===== src/rtl/reg_file_port_arbiter.sv =====
`default_nettype none
// ============================================================================
// Module   : reg_file_port_arbiter
// Brief    : Sequences the register file write port and Rs1 read port between
//            the core, a debug access port and a post-reset zero-clear sweep.
// Revision : 1.0 - initial release
// ============================================================================
module reg_file_port_arbiter #(
    parameter int DATA_W         = 32,
    parameter int ADDR_W         = 5,
    parameter int STARVE_LIMIT   = 8,
    parameter int CLEAR_ON_RESET = 1
) (
    input  logic              clk,
    input  logic              rst_n,
    // core side
    input  logic              i_core_we,
    input  logic [ADDR_W-1:0] i_core_rd,
    input  logic [DATA_W-1:0] i_core_wdata,
    input  logic [ADDR_W-1:0] i_core_rs1,
    output logic              o_stall,
    // debug side
    input  logic              i_dbg_req,
    input  logic              i_dbg_wr,
    input  logic [ADDR_W-1:0] i_dbg_addr,
    input  logic [DATA_W-1:0] i_dbg_wdata,
    output logic              o_dbg_ack,
    output logic [DATA_W-1:0] o_dbg_rdata,
    // register file side
    output logic              o_rf_we,
    output logic [ADDR_W-1:0] o_rf_rd,
    output logic [DATA_W-1:0] o_rf_wdata,
    output logic [ADDR_W-1:0] o_rf_rs1,
    input  logic [DATA_W-1:0] i_rf_rdata1
);

    localparam int                c_WAIT_W    = (STARVE_LIMIT < 1) ? 1 : $clog2(STARVE_LIMIT + 1);
    localparam logic [c_WAIT_W-1:0] c_WAIT_MAX = c_WAIT_W'(STARVE_LIMIT);
    localparam logic [ADDR_W-1:0] c_FIRST_REG = ADDR_W'(1);
    localparam logic [ADDR_W-1:0] c_LAST_REG  = {ADDR_W{1'b1}};

    typedef enum logic [1:0] {
        ST_CLEAR = 2'd0,
        ST_IDLE  = 2'd1,
        ST_DBG   = 2'd2
    } state_t;

    localparam state_t c_RST_STATE = (CLEAR_ON_RESET != 0) ? ST_CLEAR : ST_IDLE;

    state_t              r_state;
    state_t              w_state_nxt;
    logic [ADDR_W-1:0]   r_clr_cnt;
    logic [ADDR_W-1:0]   w_clr_cnt_nxt;
    logic [c_WAIT_W-1:0] r_wait_cnt;
    logic [c_WAIT_W-1:0] w_wait_cnt_nxt;
    logic                r_dbg_ack;
    logic [DATA_W-1:0]   r_dbg_rdata;

    logic                w_grant;
    logic                w_we;
    logic                w_stall;
    logic [ADDR_W-1:0]   w_rd;
    logic [ADDR_W-1:0]   w_rs1;
    logic [DATA_W-1:0]   w_wdata;

    always_ff @(posedge clk or negedge rst_n) begin
        if (!rst_n) begin
            r_state     <= c_RST_STATE;
            r_clr_cnt   <= c_FIRST_REG;
            r_wait_cnt  <= '0;
            r_dbg_ack   <= 1'b0;
            r_dbg_rdata <= '0;
        end else begin
            r_state    <= w_state_nxt;
            r_clr_cnt  <= w_clr_cnt_nxt;
            r_wait_cnt <= w_wait_cnt_nxt;
            r_dbg_ack  <= (r_state == ST_DBG);
            if ((r_state == ST_DBG) && !i_dbg_wr) begin
                r_dbg_rdata <= i_rf_rdata1;
            end
        end
    end

    always_comb begin
        w_state_nxt    = r_state;
        w_clr_cnt_nxt  = r_clr_cnt;
        w_wait_cnt_nxt = r_wait_cnt;
        w_grant        = 1'b0;
        w_we           = 1'b0;
        w_stall        = 1'b0;
        w_rd           = i_core_rd;
        w_wdata        = i_core_wdata;
        w_rs1          = i_core_rs1;

        case (r_state)
            ST_CLEAR: begin
                // debug requests stay pending; the counter only starts in IDLE
                w_we           = 1'b1;
                w_rd           = r_clr_cnt;
                w_wdata        = '0;
                w_stall        = 1'b1;
                w_wait_cnt_nxt = '0;
                if (r_clr_cnt == c_LAST_REG) begin
                    w_state_nxt   = ST_IDLE;
                    w_clr_cnt_nxt = c_FIRST_REG;
                end else begin
                    w_clr_cnt_nxt = r_clr_cnt + ADDR_W'(1);
                end
            end

            ST_IDLE: begin
                w_we    = i_core_we;
                // the ack cycle masks the still-high request of the finished access
                w_grant = i_dbg_req && !r_dbg_ack &&
                          (!i_core_we || (r_wait_cnt == c_WAIT_MAX));
                if (w_grant) begin
                    w_state_nxt    = ST_DBG;
                    w_wait_cnt_nxt = '0;
                end else if (i_dbg_req) begin
                    w_wait_cnt_nxt = (r_wait_cnt == c_WAIT_MAX) ? c_WAIT_MAX
                                                                : r_wait_cnt + c_WAIT_W'(1);
                end else begin
                    w_wait_cnt_nxt = '0;
                end
            end

            ST_DBG: begin
                w_stall        = 1'b1;
                w_wait_cnt_nxt = '0;
                w_state_nxt    = ST_IDLE;
                if (i_dbg_wr) begin
                    w_we    = 1'b1;
                    w_rd    = i_dbg_addr;
                    w_wdata = i_dbg_wdata;
                end else begin
                    w_rs1 = i_dbg_addr;
                end
            end

            default: begin
                w_state_nxt = c_RST_STATE;
            end
        endcase
    end

    // x0 is hardwired; the write strobe is also held low throughout reset
    assign o_rf_we     = w_we && (w_rd != '0) && rst_n;
    assign o_rf_rd     = w_rd;
    assign o_rf_wdata  = w_wdata;
    assign o_rf_rs1    = w_rs1;
    assign o_stall     = w_stall;
    assign o_dbg_ack   = r_dbg_ack;
    assign o_dbg_rdata = r_dbg_rdata;

endmodule
`default_nettype wire


===== config.mk =====
export PLATFORM = asap7
export DESIGN_NAME = reg_file_port_arbiter
export DESIGN_NICKNAME = d
export VERILOG_FILES = /design/src/rtl/reg_file_port_arbiter.sv
export SDC_FILE = /design/constraint.sdc
export NUM_CORES = 1
export LEC_CHECK = 0
export BUFFER_PORTS_ARGS = -buffer_cell BUFx3_ASAP7_75t_R
export CAP_MARGIN = 20
export CORE_MARGIN = 0.75
export CORE_UTILIZATION = 48
export CORNER = BC
export DETAILED_ROUTE_END_ITERATION = 7
export GPL_TIMING_DRIVEN = 0
export MAX_ROUTING_LAYER = M5
export PLACE_DENSITY = 0.95
export SETUP_SLACK_MARGIN = 30.0
export SKIP_LAST_GASP = 1
export SYNTH_ARGS = -nofsm -noshare
export SYNTH_HDL_FRONTEND = slang
export SYNTH_SLANG_ARGS = --single-unit

===== constraint.sdc =====
# times in ps, capacitances in fF
create_clock -name clk -period 295 [get_ports clk]
set_input_delay 29.5 -clock clk [delete_from_list [all_inputs] [get_ports clk]]
set_output_delay 29.5 -clock clk [all_outputs]
set_load 10 [all_outputs]

## Yosys cells after proc, flatten, opt, wreduce, memory -nomap -nowiden

Cells that the tools add are included.

| word-level totals | value |
|---|---|
| bits in registers | 44 |
| bits of input ports | 116 |
| output and inout port bits | 77 |
| word-level logic and storage cells | 44 |

| cells by class | value |
|---|---|
| add/subtract/negate cells | 2 |
| eq/ne operators | 6 |
| mux-type cells | 17 |
| reduce and logical (&&, ||, !) cells | 14 |

Operators with widths:

| cell | count |
|---|---|
| one-hot mux 32 bit (2 select lines) | 1 |
| 2-to-1 mux 32 bit | 1 |
| 2-to-1 mux 5 bit | 4 |
| 2-to-1 mux 4 bit | 3 |
| one-hot mux 5 bit (2 select lines) | 1 |
| one-hot mux 4 bit (2 select lines) | 1 |
| one-hot mux 2 bit (3 select lines) | 1 |
| adder 5 x 1 -> 5 bit, second input constant | 1 |
| == test 5 bit, second input constant | 1 |
| logical AND 1 bit | 5 |
| nonzero test 5 bit | 1 |
| adder 4 x 1 -> 4 bit, second input constant | 1 |
| == test 4 bit, second input constant | 1 |
| 2-to-1 mux 2 bit | 2 |
| inequality test 2 bit, second input constant | 2 |
| logical NOT 1 bit | 3 |
| one-hot mux 1 bit (3 select lines) | 1 |
| == test 2 x 1 -> 1 bit, second input constant | 1 |
| == test 2 bit, second input constant | 1 |
| logical NOT 2 bit | 1 |
| 2-to-1 mux 1 bit | 2 |
| AND reduction 2 bit | 1 |
| nonzero test 2 bit | 1 |
| OR reduction 2 bit | 1 |
| logical OR 1 bit | 1 |

## Longest topological paths before layout

Gate-level depths: netlist (run 1).

| depth | value |
|---|---|
| word-level depth | 5 |
| depth in mapped cells | 6 |
| gate-level depth less buffers | 4 |

## Worst setup path before layout (run 1)

OpenSTA, ideal clock, no wires.

| timing path | value |
|---|---|
| path type | reg2out |
| start | reg r_state[0] |
| end | out o_rf_rs1[0] |
| arrival | 205.1 ps |
| required time | 265.5 ps |
| setup slack | 60.4 ps |
| cell stages (with the launch flop) | 6 |
| path buffers | 2 |
| path through | DFFASRHQNx1 -> INVx5 -> OR3x1 -> BUFx3 -> BUFx2 -> AO21x1 |

| on the way | value |
|---|---|
| cells in the longest elaborated chain, start to end | 2 |

Ends and longest elaborated chain:

| item | RTL line | text |
|---|---|---|
| start: declaration | 50 | `state_t r_state;` |
| start signal: assignment | 68 | `r_state <= c_RST_STATE;` |
| start signal: assignment | 74 | `r_state <= w_state_nxt;` |
| == test 2 bit | 95 | `case (r_state)` |
| 2-to-1 mux 5 bit | 95 |  |
| end: declaration | 33 | `output logic [ADDR_W-1:0] o_rf_rs1,` |

No other way between the ends.

## Worst setup path in the final report (run 1)

| timing path | value |
|---|---|
| start | reg r_state[1] |
| end | out o_rf_wdata[26] |

| on the way | value |
|---|---|
| cells in the longest elaborated chain, start to end | 2 |

Ends and longest elaborated chain:

| item | RTL line | text |
|---|---|---|
| == test 2 bit / logical NOT 2 bit (equally long branches) | 95 |  |
| one-hot mux 32 bit (2 select lines) * | 95 |  |
| end: declaration | 32 | `output logic [DATA_W-1:0] o_rf_wdata,` |

Mark *: on every way between the ends. The rest lies on a longest branch, timed or not.

==> flow_metrics.env, run 1 <==
export IMPL_holdWs_ps=4.16
export IMPL_cp_required_ps=266
export IMPL_grtUsageTotal=0.166
export IMPL_grt_ovfl_total=0
export IMPL_path_clk_slew_ps=32
export IMPL_placed_cell_area_sq_um=58.3
export IMPL_cts_root_buf="BUFx2"
export IMPL_core_area_sq_um=76.5
export IMPL_viasPerCell=6.57
export IMPL_max_freq_mhz=3910
export IMPL_layout_commonest_cell="BUFx3"
export IMPL_ir_worst_vdd_uv=7420
export IMPL_drv_slew=0
export IMPL_fin_skew_ps=3.44
export IMPL_hold_viol_final=0
export IMPL_initial_core_util=0.494
export IMPL_portBuffers=192
export IMPL_worstSetupPathType="flop to output port"
export IMPL_rsz0062_at_grt="false"
export IMPL_dpl_hpwl_microns=928
export IMPL_grt_pass1_wl_mm=1.79
export IMPL_syn_avg_cell_area_sq_um=0.137
export IMPL_vias=3855
export IMPL_gp_congestion=0.606
export IMPL_fp_row_count=32
export IMPL_syn_area_sq_um=37.8
export IMPL_maxCapViolations=0
export IMPL_ys_types=31
export IMPL_ios=193
export IMPL_crit_start="r_state[1]"
export IMPL_tightest_slew_ps=116
export IMPL_cp_arrival_ps=226
export IMPL_post_route_cells_drive_above_1_share=0.572
export IMPL_crit_reg2reg_launch="r_state[1]"
export IMPL_cts_tree="built"
export IMPL_finalSetupTns_ps=0
export IMPL_powerDensity_nw_per_um2=29300
export IMPL_die_area_sq_um=108
export IMPL_slew_headroom=0.637
export IMPL_die_y_microns=10.4
export IMPL_cts_made_buffers=5
export IMPL_wl_mm=1.13
export IMPL_clk_path_buf_depth=2
export IMPL_finalCritPeriodShare=0.867
export IMPL_stdcell_area_sq_um=59.5
export IMPL_yosysWarnings=1
export IMPL_cp_max_fo=10
export IMPL_h_tree_depth=2
export IMPL_layout_common_cells="BUFx3 (203), DFFASRHQNx1 (44), TIEHIx1 (44)"
export IMPL_period_needed_ps=256
export IMPL_first_iter_violations=118
export IMPL_synth_seq_cells=44
export IMPL_clock_latency_ps=41
export IMPL_grt_pass1_vias=3774
export IMPL_cts_sinks=44
export IMPL_diodes=0
export IMPL_ys_seq_area_frac=0.441
export IMPL_firstDrtPassIters=4
export IMPL_total_power_mw=1.74
export IMPL_crit_path_end_kind="output port"
export IMPL_area_growth_pct=57.5
export IMPL_status="complete, no violations"
export IMPL_die_w_microns=10.4
export IMPL_p_leak_nw=35.2
export IMPL_finalNetCount=638
export IMPL_grt_max_degree=46
export IMPL_hold_path_class="primary input to asynchronous set/reset pin"
export IMPL_ant_nets=0
export IMPL_setup_viol=0
export IMPL_drc=0
export IMPL_post_drt_wl_per_cell_microns=1.93
export IMPL_postSynthCellCount=276
export IMPL_critPathLaunchType="flop"
-- power breakdown --
group	internal, mW	switching (mW)	leakage (nW)
Sequential	0.316	0.0405	4.82
Clock	0.0432	0.0785	0.500
Combinational	0.467	0.798	29.9
-- final timing paths --
check,end,slack [ps],depth (start not counted)
worst min register to register,o_dbg_rdata[3],49,2
worst min-delay path,o_dbg_rdata[8],4,2
min in group clk,o_dbg_rdata[7],8,3
worst max register to register,r_clr_cnt[4],118,5
max in group asynchronous,r_clr_cnt[0],232,2
worst max-delay path,o_rf_wdata[26],39,6
-- flip-flops by register name (all words and copies together) (netlist names) --
register / count
o_dbg_ack: 1
r_wait_cnt: 4
r_state: 2
o_dbg_rdata: 32
r_clr_cnt: 5
-- worst max-delay path: stages, from the launching register on --
cell and delay [ps]:
DFFASRHQNx1 60, INVx2 9, BUFx3 20, AND2x2 22
BUFx2 23, AO32x1 27, BUFx3 21
-- synth_stat cells, drive strengths merged --
| cell | instances | area share |
|---|---|---|
| OAI21 | 1 | 0.0031 |
| NOR2 | 1 | 0.0023 |
| AND4 | 1 | 0.0027 |
| AO21 | 40 | 0.095 |
| AO33 | 3 | 0.012 |
| BUF | 20 | 0.053 |
| NAND2 | 4 | 0.0093 |
| OR3 | 7 | 0.016 |
| OR4 | 5 | 0.013 |
| TIEHI | 1 | 0.0012 |
| AND3 | 6 | 0.014 |
| DFFASRHQN | 44 | 0.44 |
| OA31 | 3 | 0.017 |
| AOI21 | 1 | 0.0031 |
| OR2 | 6 | 0.014 |
| OA21 | 4 | 0.011 |
| OA22 | 1 | 0.0039 |
| XOR2 | 2 | 0.0085 |
| AO32 | 35 | 0.11 |
| OR5 | 1 | 0.0031 |
| AND2 | 39 | 0.090 |
| INV | 45 | 0.055 |
| XNOR2 | 4 | 0.017 |
| OA211 | 2 | 0.0062 |
-- cells by family after synthesis --
family	after synthesis	synth area share
compound gates	90	0.259
xor+xnor	6	0.0255
buf+inv	65	0.108
flops	44	0.441
other cells	1	0.00116
simple gates	70	0.165
-- per-stage QoR --
stage,std cells,utilization,setup WS (ps)
floorplan,319,-,60.4
global placement,575,0.763,77.5
detailed placement,575,0.763,76.6
CTS,586,0.776,33.1
global route,587,0.778,30.5
finish,587,0.778,39.3
-- final cells by class --
type                            count  area, sq um
Clock inverter                      2        0.175
Clock buffer                        6        0.539
Tie cell                           44         1.92
Timing Repair Buffer              196         17.2
Buffer                             20         2.07
Tap cell                           64         1.87
Fill cell                         386         17.0
Multi-Input combinational cell    166         17.0
Sequential cell                    44         16.7
Inverter                           45         2.07
-- timing repair --
| action | in CTS | in global routing |
|---|---|---|
| gates cloned | 0 | 0 |
| hold buffers | 1 | 0 |
| pin swaps | 0 | 0 |
| endpoints found under the hold margin | 6 | 0 |
| setup endpoints to repair | 1 | 30 |
| gates resized for setup | 0 | 5 |
| setup buffers | 2 | 1 |
-- metal layers --
metal  global-route usage  up-vias  wire length, microns
M7                      -        -                     0
M6                      -        0                     0
M5                 0.0733        0                   117
M4                 0.0439      140                   144
M3                  0.252      374                   530
M2                  0.260     1929                   341
M1                      -     1412                     -
(Power assumes the default switching activity.)
==> inputs of run 2 (changes only) <==
- BUFFER_PORTS_ARGS: -buffer_cell BUFx3_ASAP7_75t_R -> -buffer_cell BUFx2_ASAP7_75t_R
- CORE_MARGIN: 0.75 -> 1.5
==> run 2 against run 1 <==
  * Largest power group unchanged
  * Sequential power barely moved
  * Largest cell class is now multi-input gates
  * Die area up 31%
  * Power down 4.6%
  * Flip-flop and latch count unchanged
  * Core utilization is 3.8 points lower
  * Clock skew about the same
  * Design area down 4.9%
  * Hold slack gained 5.8 ps
  * Setup slack worse by 1.6 ps
  * Sequential share of layout area increased by 1.5 points
==> flow_metrics.env, run 2 (synthesis gave the netlist of run 1 again) <==
export IMPL_status="complete, no violations"
export IMPL_crit_path_cell_trace="INVx2 > BUFx3 > AO21x1 > BUFx2 > AO32x1 > BUFx2"
export IMPL_timing_rr_end="r_clr_cnt[4]"
export IMPL_finalCritPeriodShare=0.872
export IMPL_core_area_sq_um=76.5
export IMPL_post_drt_wl_per_cell_microns=2.15
export IMPL_grt_ovfl_total=0
export IMPL_period_needed_ps=257
export IMPL_max_freq_mhz=3890
export IMPL_p_leak_nw=30.7
export IMPL_critPathLaunchType="flop"
export IMPL_routed_wl_m4_microns=181
export IMPL_ir_worst_vdd_uv=7420
export IMPL_cts_root_buf="BUFx2"
export IMPL_setup_viol=0
export IMPL_fin_skew_ps=3.46
export IMPL_ctsHoldBuffers=0
export IMPL_drv_slew=0
export IMPL_cts_sinks=44
export IMPL_slew_headroom=0.524
export IMPL_die_area_sq_um=141
export IMPL_die_y_microns=11.9
export IMPL_layout_commonest_cell="BUFx2"
export IMPL_fp_row_count=32
export IMPL_grt_max_degree=46
export IMPL_post_route_cells_drive_above_1_share=0.568
export IMPL_dpl_hpwl_mm=1.06
export IMPL_grt_pass1_wl_mm=1.87
export IMPL_cts_tree="built"
export IMPL_worst_path_buf_inv=4
export IMPL_cp_required_ps=266
export IMPL_tightest_slew_ps=152
export IMPL_portBuffers=192
export IMPL_layout_common_cells="BUFx2 (207), DFFASRHQNx1 (44), TIEHIx1 (44)"
export IMPL_clk_path_buf_depth=2
export IMPL_ff2ff_path_depth=5
export IMPL_finalNetCount=636
export IMPL_cts_made_buffers=5
export IMPL_grt_pass1_vias=3759
export IMPL_firstDrtPassIters=4
export IMPL_cp_max_fo=10
export IMPL_maxCapViolations=0
export IMPL_crit_family="buffers and inverters"
export IMPL_drc=0
export IMPL_hold_viol_final=0
export IMPL_diodes=0
export IMPL_dr_wl_m3_microns=529
export IMPL_endpoint="o_rf_wdata[3]"
export IMPL_grtUsageTotal=0.136
export IMPL_crit_reg2reg_launch="r_state[1]"
export IMPL_worstSetupPathType="flop to output port"
export IMPL_crit_path_end_kind="output port"
export IMPL_crit_slowest_cell="DFFASRHQNx1"
export IMPL_wl_m2_microns=364
export IMPL_path_common_cell="BUFx2"
export IMPL_h_tree_depth=2
export IMPL_viasPerCell=6.66
export IMPL_total_power_mw=1.66
export IMPL_area_growth_pct=49.7
export IMPL_ant_nets=0
export IMPL_path_depth=6
export IMPL_finalSetupTns_ps=0
export IMPL_crit_start="r_state[1]"
export IMPL_crit_path_max_incr_delay_ps=51
export IMPL_vias=3897
export IMPL_rsz0062_at_grt="false"
export IMPL_die_w_microns=11.9
export IMPL_largest_reg_flops=32
export IMPL_hold_path_class="primary input to flop"
export IMPL_first_iter_violations=139
export IMPL_gp_congestion=0.714
export IMPL_path_clk_slew_ps=28
export IMPL_wl_mm=1.26
export IMPL_initial_core_util=0.494
export IMPL_ios=193
export IMPL_clock_latency_ps=39
export IMPL_powerDensity_nw_per_um2=29400
export IMPL_cp_arrival_ps=228
export IMPL_r2r_slack_ps=128
run 2: changes by cell type in the layout (fill, tap and decap cells not counted):
cell and delta:
AO21x1 +1, AO21x2 -1, BUFx12 +1, BUFx2 +195, BUFx3 -197, BUFx6f +1, BUFx8 -1, INVx3 +1
INVx4 -2
run 2: worst min-delay path by stage:
stage                    startpoint         endpoint  cells past startpoint
floorplan                     rst_n     r_clr_cnt[0]                      0
CTS                       i_dbg_req       r_state[0]                      3
global placement    o_dbg_rdata[21]  o_dbg_rdata[21]                      2
finish                    i_dbg_req       r_state[0]                      3
global route              i_dbg_req       r_state[0]                      3
detailed placement   o_dbg_rdata[5]   o_dbg_rdata[5]                      2
run 2: what timing repair did:
action                                  in CTS  in global routing
setup buffers                                2                  0
pin swaps                                    0                  0
gates cloned                                 0                  0
endpoints found under the setup margin       7                  1
gates resized for setup                      0                  1
run 2: worst reg2reg max path, stage delays in order (launching register included):
cell and delay [ps]:
DFFASRHQNx1 51, BUFx6f 17, NAND2x1 12, OR4x1 32, OR2x2 19, XOR2x2 23
run 2: report_power, final:
part / switching [mW] / leakage, nW / internal, mW
Clock: 0.0714 / 0.538 / 0.0522
Combinational: 0.795 / 25.4 / 0.390
Sequential: 0.0389 / 4.82 / 0.316
Total: 0.905 / 30.7 / 0.758
run 2: final cells by class:
type,instances,area (sq um)
fillers,389,19.9
multi-input cells,166,17.0
flip-flops and latches,44,16.7
repair buffers,194,14.3
inverters,45,2.07
plain buffers,20,2.01
tie cells,44,1.92
well taps,64,1.87
clock buffers,7,0.671
clock inverters,1,0.0729
run 2: stage by stage:
step / instance area [sq um] / hold WS [ps] / setup WS [ps] / instances / utilization
2_1_floorplan: 39.7 / 3.71 / 60.4 / 319 / -
3_3_place_gp: 55.5 / 47.6 / 73.7 / 575 / 0.726
3_5_place_dp: 55.5 / 47.6 / 72.8 / 575 / 0.726
4_1_cts: 56.6 / 9.13 / 36.6 / 585 / 0.740
5_1_grt: 56.6 / 7.50 / 31.0 / 585 / 0.740
6_report: 56.6 / 9.93 / 37.7 / 585 / 0.740
run 2: metal layers:
metal	part of all wire	up-vias	global-route usage
M7	0	-	-
M6	0	0	-
M5	0.15	0	0.0712
M4	0.14	144	0.0451
M3	0.42	432	0.193
M2	0.29	1913	0.209
M1	-	1408	-
